File: config.mk
export PLATFORM = ihp-sg13g2
export DESIGN_NAME = cop_exc
export DESIGN_NICKNAME = d
export VERILOG_FILES = /design/src/rtl/cop_exc_pkg.sv /design/src/rtl/cop_exc_timer.sv /design/src/rtl/cop_exc.sv
export SDC_FILE = /design/constraint.sdc
export NUM_CORES = 1
export LEC_CHECK = 0
export BUFFER_PORTS_ARGS = -buffer_cell sg13g2_buf_4
export CORE_AREA = 22 22 210 232
export DETAILED_ROUTE_END_ITERATION = 10
export DIE_AREA = 0 0 232 254
export PLACE_DENSITY = 0.85
export SETUP_SLACK_MARGIN = 0.3
export SLEW_MARGIN = 40
export SYNTH_ARGS = -nofsm -noshare
export SYNTH_HDL_FRONTEND = slang
export SYNTH_HIERARCHICAL = 1
export SYNTH_SLANG_ARGS = --single-unit
export TNS_END_PERCENT = 10
File: constraint.sdc
create_clock -name clk -period 1.1 [get_ports clk]
set_input_delay 0.055 -clock clk [delete_from_list [all_inputs] [get_ports clk]]
set_output_delay 0.055 -clock clk [all_outputs]
set_load 0.01 [all_outputs]
File: src/rtl/cop_exc_pkg.sv
// Shared definitions for the coprocessor-0 exception block: operation codes,
// register numbers, STATUS/CAUSE bit positions, exception codes and reset
// values, plus the exception-vector selection helper.
package cop_exc_pkg;

  typedef enum logic [3:0] {
    COP_OP_NOP = 4'd0,
    COP_OP_MV  = 4'd1,
    COP_OP_SYS = 4'd2,
    COP_OP_BRK = 4'd3,
    COP_OP_RET = 4'd4,
    COP_OP_EN  = 4'd5,
    COP_OP_DIS = 4'd6
  } cop_op_e;

  localparam logic [4:0] REG_COUNT     = 5'd9;
  localparam logic [4:0] REG_COMPARE   = 5'd11;
  localparam logic [4:0] REG_STATUS    = 5'd12;
  localparam logic [4:0] REG_CAUSE     = 5'd13;
  localparam logic [4:0] REG_EPC       = 5'd14;
  localparam logic [4:0] REG_ERROR_EPC = 5'd30;

  localparam int ST_IE     = 0;
  localparam int ST_EXL    = 1;
  localparam int ST_ERL    = 2;
  localparam int ST_IM_LO  = 8;
  localparam int ST_BEV    = 22;

  localparam int CA_EXC_LO   = 2;
  localparam int CA_IP_LO    = 8;
  localparam int CA_IP_SW_LO = 8;
  localparam int CA_IP_HW_LO = 10;
  localparam int CA_TI       = 15;

  localparam logic [4:0] EXC_INT = 5'd0;
  localparam logic [4:0] EXC_SYS = 5'd8;
  localparam logic [4:0] EXC_BP  = 5'd9;

  localparam logic [31:0] STATUS_RST  = 32'h0040_0004;
  localparam logic [31:0] COMPARE_RST = 32'hFFFF_FFFF;

  // BEV selects the boot-ROM vector over the normal RAM vector.
  function automatic logic [31:0] exc_vector(input logic [31:0] status,
                                             input logic [31:0] boot_entry,
                                             input logic [31:0] exc_entry);
    return status[ST_BEV] ? boot_entry : exc_entry;
  endfunction

endpackage

File: src/rtl/cop_exc_timer.sv
// cop_timer: free-running COUNT with COMPARE match detection.
// Only instantiated when COP_TIMER_EN is defined.
// Ports:
//   clk_i, rst_i        clock, synchronous active-high reset
//   wr_count_i          mtc0 to COUNT this cycle (load instead of increment)
//   wr_compare_i        mtc0 to COMPARE this cycle (also clears pending)
//   wdata_i             write data
//   count_o, compare_o  current register values
//   pend_o              sticky timer interrupt pending (CAUSE[15])
module cop_timer
  import cop_exc_pkg::*;
(
  input  logic        clk_i,
  input  logic        rst_i,
  input  logic        wr_count_i,
  input  logic        wr_compare_i,
  input  logic [31:0] wdata_i,
  output logic [31:0] count_o,
  output logic [31:0] compare_o,
  output logic        pend_o
);

  logic [31:0] count_q, count_d;
  logic [31:0] compare_q, compare_d;
  logic        pend_q, pend_d;

  always_comb begin
    count_d   = wr_count_i ? wdata_i : count_q + 32'd1;
    compare_d = wr_compare_i ? wdata_i : compare_q;
    // Sticky once matched; only a COMPARE write acknowledges it.
    pend_d    = wr_compare_i ? 1'b0 : (pend_q | (count_q == compare_q));
  end

  always_ff @(posedge clk_i) begin
    if (rst_i) begin
      count_q   <= '0;
      compare_q <= COMPARE_RST;
      pend_q    <= 1'b0;
    end else begin
      count_q   <= count_d;
      compare_q <= compare_d;
      pend_q    <= pend_d;
    end
  end

  assign count_o   = count_q;
  assign compare_o = compare_q;
  assign pend_o    = pend_q;

endmodule

File: src/rtl/cop_exc.sv
// cop_exc: coprocessor-0 register file and exception/interrupt sequencer.
// Handles mfc0/mtc0 access, syscall/break entry, interrupt entry, exception
// return and interrupt enable/disable, issuing a one-cycle fetch redirect.
// Optional feature macro: COP_TIMER_EN (COUNT increments every cycle and
// raises CAUSE[15] on COUNT==COMPARE; otherwise COUNT/COMPARE are plain
// registers and the timer pending bit is 0).
// Ports:
//   clk, rst                  clock, synchronous active-high reset
//   reg_num, reg_sel          register select (reg_sel ignored)
//   in_data, reg_rd, reg_wr   mtc0 data and read/write qualifiers
//   cop_op, next_pc           operation code, return address for EPC
//   irq                       level-sensitive interrupt requests
//   out_data                  mfc0 read data (combinational)
//   redirect, redirect_pc     fetch-redirect pulse and target
//   irq_taken                 pulse accompanying an interrupt redirect
module cop_exc
  import cop_exc_pkg::*;
#(
  parameter int unsigned NUM_IRQ    = 6,
  parameter logic [31:0] EXC_ENTRY  = 32'h8000_0180,
  parameter logic [31:0] BOOT_ENTRY = 32'hBFC0_0380
) (
  input  logic               clk,
  input  logic               rst,
  input  logic [4:0]         reg_num,
  input  logic [2:0]         reg_sel,
  input  logic [31:0]        in_data,
  input  logic               reg_rd,
  input  logic               reg_wr,
  input  logic [3:0]         cop_op,
  input  logic [31:0]        next_pc,
  input  logic [NUM_IRQ-1:0] irq,
  output logic [31:0]        out_data,
  output logic               redirect,
  output logic [31:0]        redirect_pc,
  output logic               irq_taken
);

  logic [31:0]        status_q, status_d;
  logic [4:0]         exc_q, exc_d;
  logic [1:0]         ip_sw_q, ip_sw_d;
  logic [NUM_IRQ-1:0] ip_hw_q;
  logic [31:0]        epc_q, epc_d;
  logic [31:0]        eepc_q, eepc_d;
  logic               redir_q, redir_d;
  logic [31:0]        rpc_q, rpc_d;
  logic               irqt_q, irqt_d;

  logic [31:0] count_val, compare_val, cause_val, vec, rd_val;
  logic        tmr_pend, is_mtc0, wr_count, wr_compare, int_req;

  logic unused_sel;
  assign unused_sel = ^reg_sel;

  assign is_mtc0    = (cop_op == COP_OP_MV) && reg_wr && !reg_rd;
  assign wr_count   = is_mtc0 && (reg_num == REG_COUNT);
  assign wr_compare = is_mtc0 && (reg_num == REG_COMPARE);

`ifdef COP_TIMER_EN
  cop_timer u_timer (
    .clk_i        (clk),
    .rst_i        (rst),
    .wr_count_i   (wr_count),
    .wr_compare_i (wr_compare),
    .wdata_i      (in_data),
    .count_o      (count_val),
    .compare_o    (compare_val),
    .pend_o       (tmr_pend)
  );
`else
  logic [31:0] count_q, compare_q;

  always_ff @(posedge clk) begin
    if (rst) begin
      count_q   <= '0;
      compare_q <= COMPARE_RST;
    end else begin
      if (wr_count)   count_q   <= in_data;
      if (wr_compare) compare_q <= in_data;
    end
  end

  assign count_val   = count_q;
  assign compare_val = compare_q;
  assign tmr_pend    = 1'b0;
`endif

  // CAUSE is assembled from its live fields; the timer bit shares IP7.
  always_comb begin
    cause_val = '0;
    cause_val[CA_EXC_LO +: 5]       = exc_q;
    cause_val[CA_IP_SW_LO +: 2]     = ip_sw_q;
    cause_val[CA_IP_HW_LO +: NUM_IRQ] = ip_hw_q;
    cause_val[CA_TI]                = cause_val[CA_TI] | tmr_pend;
  end

  assign vec = exc_vector(status_q, BOOT_ENTRY, EXC_ENTRY);

  // Interrupt decision always uses the pre-edge STATUS/CAUSE.
  assign int_req = status_q[ST_IE] && !status_q[ST_EXL] && !status_q[ST_ERL] &&
                   ((cause_val[CA_IP_LO +: 8] & status_q[ST_IM_LO +: 8]) != 8'h00);

  always_comb begin
    case (reg_num)
      REG_COUNT:     rd_val = count_val;
      REG_COMPARE:   rd_val = compare_val;
      REG_STATUS:    rd_val = status_q;
      REG_CAUSE:     rd_val = cause_val;
      REG_EPC:       rd_val = epc_q;
      REG_ERROR_EPC: rd_val = eepc_q;
      default:       rd_val = '0;
    endcase
    out_data = '0;
    if (cop_op == COP_OP_MV && reg_rd) begin
      out_data = rd_val;
    end else if (cop_op == COP_OP_EN || cop_op == COP_OP_DIS) begin
      out_data = status_q;
    end
  end

  always_comb begin
    status_d = status_q;
    exc_d    = exc_q;
    ip_sw_d  = ip_sw_q;
    epc_d    = epc_q;
    eepc_d   = eepc_q;
    redir_d  = 1'b0;
    rpc_d    = rpc_q;
    irqt_d   = 1'b0;

    if (is_mtc0) begin
      case (reg_num)
        REG_STATUS:    status_d = in_data;
        REG_CAUSE:     ip_sw_d  = in_data[CA_IP_SW_LO +: 2];
        REG_EPC:       epc_d    = in_data;
        REG_ERROR_EPC: eepc_d   = in_data;
        default:       ;
      endcase
    end

    case (cop_op)
      COP_OP_SYS, COP_OP_BRK: begin
        exc_d = (cop_op == COP_OP_SYS) ? EXC_SYS : EXC_BP;
        // A nested exception keeps the original return address.
        if (!status_q[ST_EXL]) epc_d = next_pc;
        status_d[ST_EXL] = 1'b1;
        redir_d = 1'b1;
        rpc_d   = vec;
      end
      COP_OP_RET: begin
        redir_d = 1'b1;
        if (status_q[ST_ERL]) begin
          rpc_d = eepc_q;
          status_d[ST_ERL] = 1'b0;
        end else begin
          rpc_d = epc_q;
          status_d[ST_EXL] = 1'b0;
        end
      end
      COP_OP_EN:  status_d[ST_IE] = 1'b1;
      COP_OP_DIS: status_d[ST_IE] = 1'b0;
      COP_OP_NOP: begin
        if (int_req) begin
          epc_d   = next_pc;
          exc_d   = EXC_INT;
          status_d[ST_EXL] = 1'b1;
          redir_d = 1'b1;
          rpc_d   = vec;
          irqt_d  = 1'b1;
        end
      end
      default: ;
    endcase
  end

  always_ff @(posedge clk) begin
    if (rst) begin
      status_q <= STATUS_RST;
      exc_q    <= '0;
      ip_sw_q  <= '0;
      ip_hw_q  <= '0;
      epc_q    <= '0;
      eepc_q   <= '0;
      redir_q  <= 1'b0;
      rpc_q    <= '0;
      irqt_q   <= 1'b0;
    end else begin
      status_q <= status_d;
      exc_q    <= exc_d;
      ip_sw_q  <= ip_sw_d;
      ip_hw_q  <= irq;
      epc_q    <= epc_d;
      eepc_q   <= eepc_d;
      redir_q  <= redir_d;
      rpc_q    <= rpc_d;
      irqt_q   <= irqt_d;
    end
  end

  assign redirect    = redir_q;
  assign redirect_pc = rpc_q;
  assign irq_taken   = irqt_q;

endmodule

Yosys cells after proc, flatten, opt, wreduce, memory -nomap -nowiden
Index checks and enable logic that the tools add are counted.
{"block": "word_totals", "reg_bits": 207, "in_bits": 86, "output_inout_bits": 66, "elab_cells": 80}
{"block": "classes", "n_eq_ne": 13, "mux": 25, "bitwise": 2, "reduce_logical": 27}
{"operator": "$mux 32", "count": 8}
{"operator": "$pmux 32 s6", "count": 1}
{"operator": "$pmux 32 s3", "count": 1}
{"operator": "$pmux 32 s2", "count": 1}
{"operator": "$mux 30", "count": 1}
{"operator": "$eq 5x4->1 const B", "count": 5}
{"operator": "$eq 4x3->1 const B", "count": 3}
{"operator": "$reduce_and 2->1", "count": 6}
{"operator": "$pmux 5 s2", "count": 1}
{"operator": "$reduce_bool 3->1", "count": 3}
{"operator": "$and 8x8->8", "count": 1}
{"operator": "$eq 4x2->1 const B", "count": 2}
{"operator": "$logic_and 1x1->1", "count": 8}
{"operator": "$reduce_bool 8->1", "count": 1}
{"operator": "$mux 1", "count": 6}
{"operator": "$mux 3", "count": 2}
{"operator": "$eq 5x5->1 const B", "count": 1}
{"operator": "$mux 5", "count": 1}
{"operator": "$eq 4x1->1 const B", "count": 1}
{"operator": "$logic_not 4->1", "count": 1}
{"operator": "$pmux 1 s2", "count": 2}
{"operator": "$reduce_or 2->1", "count": 2}
{"operator": "$logic_not 1->1", "count": 3}
{"operator": "$pmux 1 s3", "count": 1}
{"operator": "5 further kinds", "count": 5}

Depth between registers and ports, before layout
{"block": "logic_depth", "depth_word": 6, "depth_mapped": 10, "ltp_nobuf": 5}

Worst setup path after synthesis
No wires, ideal clock.
{"block": "synth_path", "kind": "input -> register", "start": "input port cop_op[1]", "end": "register compare_q[25]", "arrival_time_ns": 1.012, "slack_ns": -0.031, "stages": 9, "n_path_buf": 4, "path_cell_list": "buf_16 > nor3_2 > and4_1 > buf_8 > and2_1 > buf_8 > buf_16 > mux2_1 > or2_1"}
{"block": "synth_between", "elab_chain_len": 4}
{"item": "start, declared", "line": "cop_exc.sv:30", "source": "input logic [3:0] cop_op,"}
{"item": "$eq 4x1->1", "line": "cop_exc.sv:55", "source": "assign is_mtc0 = (cop_op == COP_OP_MV) && reg_wr && !reg_rd;"}
{"item": "$logic_and 1x1->1 (2 in series)", "line": "cop_exc.sv:55"}
{"item": "$logic_and 1x1->1", "line": "cop_exc.sv:57", "source": "assign wr_compare = is_mtc0 && (reg_num == REG_COMPARE);"}
{"item": "end signal, assigned", "line": "cop_exc.sv:79", "source": "if (wr_compare) compare_q <= in_data;"}
{"item": "end, declared", "line": "cop_exc.sv:71", "source": "logic [31:0] count_q, compare_q;"}
Every way passes these cells.
A chain may end at the register's enable or synchronous reset.

Worst setup path in the final report
{"block": "layout_path", "start": "register ip_hw_q[3]", "end": "register epc_q[11]"}
{"block": "layout_between", "elab_chain_len": 5}
{"item": "start, declared", "line": "cop_exc.sv:42", "source": "logic [NUM_IRQ-1:0] ip_hw_q;"}
{"item": "start signal, assigned", "line": "cop_exc.sv:191", "source": "ip_hw_q <= irq;"}
{"item": "$and 8x8->8", "line": "cop_exc.sv:101", "source": "((cause_val[CA_IP_LO +: 8] & status_q[ST_IM_LO +: 8]) != 8'h00);"}
{"item": "$reduce_bool 8->1", "line": "cop_exc.sv:101"}
{"item": "$logic_and 1x1->1", "line": "cop_exc.sv:100", "source": "assign int_req = status_q[ST_IE] && !status_q[ST_EXL] && !status_q[ST_ERL] &&"}
{"item": "$mux 32", "line": "cop_exc.sv:163", "source": "if (int_req) begin"}
{"item": "$pmux 32 s2", "line": "cop_exc.sv:141", "source": "case (cop_op)"}
{"item": "end signal, assigned", "line": "cop_exc.sv:192", "source": "epc_q <= epc_d;"}
{"item": "end, declared", "line": "cop_exc.sv:43", "source": "logic [31:0] epc_q, epc_d;"}
Every way passes these cells.

==> flow_metrics.env <==
export IMPL_rrSetupSlack_ps=-270
export IMPL_yosysSeqAreaShare_pct=49.3
export IMPL_max_stage_delay_ps=220
export IMPL_grt_pass1_wl_microns=91400
export IMPL_wire_per_inst_microns=38.2
export IMPL_utilization_pct=76.7
export IMPL_min_path_cells=4
export IMPL_cp_slowest_cell="or3_2"
export IMPL_netlist_area_leader_share_pct=49.3
export IMPL_synth_cell_types=35
export IMPL_stdcell_count=1782
export IMPL_pre_cts_slack_ps=-312
export IMPL_finClkSkew_ps=13.3
export IMPL_first_global_vias=11500
export IMPL_firstDrtPassIters=6
export IMPL_dr_first_iter_drc_count=1373
export IMPL_drive_gt1_share_pct=31.6
export IMPL_clk_pin_slew_ps=30
export IMPL_outcome="finished with violations"
export IMPL_hold_slack_ps=1.40
export IMPL_required_ps=1250
export IMPL_final_nets=1867
export IMPL_cts_sinks=204
export IMPL_dpl_hpwl_microns=40100
export IMPL_violations="setup timing"
export IMPL_overflow=0
export IMPL_critPathArrivalTime_ps=1520
export IMPL_cp_end_kind="register"
export IMPL_fin_ws_ps=-269
export IMPL_die_h_microns=254
export IMPL_cp_top_family="simple AND/OR/NAND/NOR gates"
export IMPL_fin_crit_sh_pct=124
export IMPL_r2r_end="epc_q[11]$_SDFF_PP0_"
export IMPL_wl_microns=68000
export IMPL_diodes=0
export IMPL_slew_violations=0
export IMPL_die_x_microns=232
export IMPL_wl_metal2_microns=31400
export IMPL_gp_congestion=0.532
export IMPL_io_pin_count=152
export IMPL_wl_metal4_microns=11000
export IMPL_grt_metal3_usage_pct=18.1
export IMPL_syn_inst=1183
export IMPL_vias=12500
export IMPL_rsz0062_at_grt="true"
export IMPL_clock_latency_ps=310
export IMPL_finalSetupViolCount=112
export IMPL_min_to="epc_q[21]$_SDFF_PP0_"
export IMPL_metal4_usage_pct=3.09
export IMPL_vias_per_cell=6.99
export IMPL_portBuffers=148
export IMPL_h_tree_depth=2
export IMPL_cts_made_buffers=31
export IMPL_synth_largest_area_cell="dfrbpq_1"
export IMPL_ys_seq_elements=204
export IMPL_cts_tree="done"
export IMPL_use_metal2_pct=35.5
export IMPL_path_buf_inv=3
export IMPL_drc=0
export IMPL_grt_max_degree=9
export IMPL_drv_cap=0
export IMPL_fin_crit_ps=1370
export IMPL_rr_startpoint="ip_hw_q[3]$_SDFF_PP0_"
export IMPL_top_usage_layer="Metal2"
export IMPL_synth_ff_type="dfrbpq_1"
export IMPL_p_per_area_nw_per_um2=591
export IMPL_peakVddDrop_mv=12.7
export IMPL_p_total_w=0.0177
export IMPL_postRouteAntennaNets=0
export IMPL_tightest_slew_ps=305
export IMPL_initial_core_util_pct=51.9
export IMPL_critPathKind="register to register"
export IMPL_setup_worst_path_start_class="register"
export IMPL_holdCritStartpoint="next_pc[21]"
export IMPL_area_growth_pct=47.6
export IMPL_cp_max_fo=7
export IMPL_rr_worst_depth=8
export IMPL_synthesis_area_sq_um=20300
export IMPL_ys_warnings_count=3
export IMPL_relSlewSlack_pct=87.8
export IMPL_hold_violations=0
export IMPL_synthTopCellsByArea="dfrbpq_1 (49%), nand2_1 (7.8%), a21oi_1 (6.0%), mux2_1 (4.1%), a22oi_1 (3.7%)"
export IMPL_clk_path_buf_depth=3
export IMPL_fp_dieArea_sq_um=58900
export IMPL_fmax_mhz=730
export IMPL_nWellTaps=0
export IMPL_synthTopCellsByCount="nand2_1 (218), dfrbpq_1 (204), a21oi_1 (133), o21ai_1 (82), a22oi_1 (70)"
export IMPL_yosysMostFrequentCell="nand2_1"
export IMPL_antenna_found_initial=0
export IMPL_drv_fanout=0
export IMPL_grt_use_total_pct=13.6
export IMPL_cts_root_buf="buf_8"
export IMPL_wl_metal3_microns=25400
export IMPL_p_leak_nw=916
export IMPL_min_path_type="input pin to register"
export IMPL_synth_avg_cell_area_sq_um=17.1
export IMPL_core_area_sq_um=39000
export IMPL_dpl_cell_count=1665
export IMPL_rows=55
export IMPL_crit_chain="a22oi_1 > nand4_1 > buf_4 > and2_1 > or3_2 > buf_8 > buf_16 > o21ai_1"
==> metal layers <==
metal | part of all wire [%] | vias to the layer above
Metal5 | 0.38 | -
Metal1 | - | 5253
Metal2 | 46 | 5915
Metal3 | 37 | 1249
Metal4 | 16 | 45
==> flip-flops by register name (all words and copies together) (netlist names) <==
name         flops
epc_q           32
redirect_pc     32
ip_sw_q          2
redirect         1
exc_q            2
eepc_q          32
compare_q       32
status_q        32
irq_taken        1
count_q         32
ip_hw_q          6
==> area by class of cell <==
type                    instances  area [sq um]
fillers                      1322          9110
multi-input cells             848          9220
clock buffers                  33          1390
tie cells                     204          1480
clock inverters                 1          10.9
inverters                      19           105
repair buffers                473          7700
flip-flops and latches        204         10000
==> how the worst max path moves through the flow <==
stage | start | to | slack, ps | cells after the start
after floorplan | status_q[9]$_SDFFE_PP0P_ | epc_q[7]$_SDFF_PP0_ | -30 | 8
after global placement | ip_hw_q[0]$_SDFF_PP0_ | redirect_pc[20]$_SDFFE_PP0P_ | -270 | 8
after detailed placement | ip_hw_q[0]$_SDFF_PP0_ | redirect_pc[14]$_SDFFE_PP0P_ | -310 | 8
after CTS | ip_hw_q[4]$_SDFF_PP0_ | redirect_pc[14]$_SDFFE_PP0P_ | -220 | 8
after global routing | status_q[14]$_SDFFE_PP0P_ | redirect_pc[22]$_SDFFE_PP0P_ | -340 | 7
final | ip_hw_q[3]$_SDFF_PP0_ | epc_q[11]$_SDFF_PP0_ | -270 | 8
==> logic make-up after synthesis <==
| group | share of synthesized area, % |
|---|---|
| xor+xnor | 0.0716 |
| mux | 4.12 |
| flops | 49.3 |
| compound gates | 19.6 |
| buf+inv | 9.02 |
| simple gates | 17.8 |
| other cells | 0.0358 |
==> where the power goes <==
group / total (W) / internal [W] / switching (W)
clock: 0.00636 / 0.00402 / 0.00234
combinational: 0.00127 / 0.000631 / 0.000641
sequential: 0.0100 / 0.00998 / 0.0000552
total: 0.0177 / 0.0146 / 0.00303
==> worst min-delay path, delay by kind of cell <==
family,cells,cell delay (ps)
and+or+nand+nor,1,70
buffers and inverters,1,60
AOI/OAI and AO/OA,2,80
==> stage by stage <==
stage	TNS, ps	cell area, sq um
4_1_cts	-12040	28900
3_5_place_dp	-37590	25300
2_1_floorplan	-1270	21800
5_1_grt	-22380	29900
3_3_place_gp	-30000	25300
6_report	-17000	29900
==> layout by cell type, fill, tap and decap left out, drive strengths merged, types with 2 or more instances in the layout <==
cell type	instances
inv	20
mux2	46
or3	2
dfrbpq	204
or2	35
nor2b	60
a21o	44
nand3b	2
a221oi	13
nand2	222
nor2	28
tiehi	204
nor3	4
nand2b	11
buf	445
a22oi	70
nor4	2
nand3	4
dlygate4sd3	60
and3	41
a21oi	169
and2	9
and4	2
o21ai	82
==> repair_timing <==
item                       in CTS  in global routing
gates resized for setup       162                151
hold endpoints to repair      121                  0
hold buffers                   61                  0
setup endpoints to repair     230                231
setup buffers                   4                 18
pin swaps                     108                121
(Power assumes the default switching activity.)
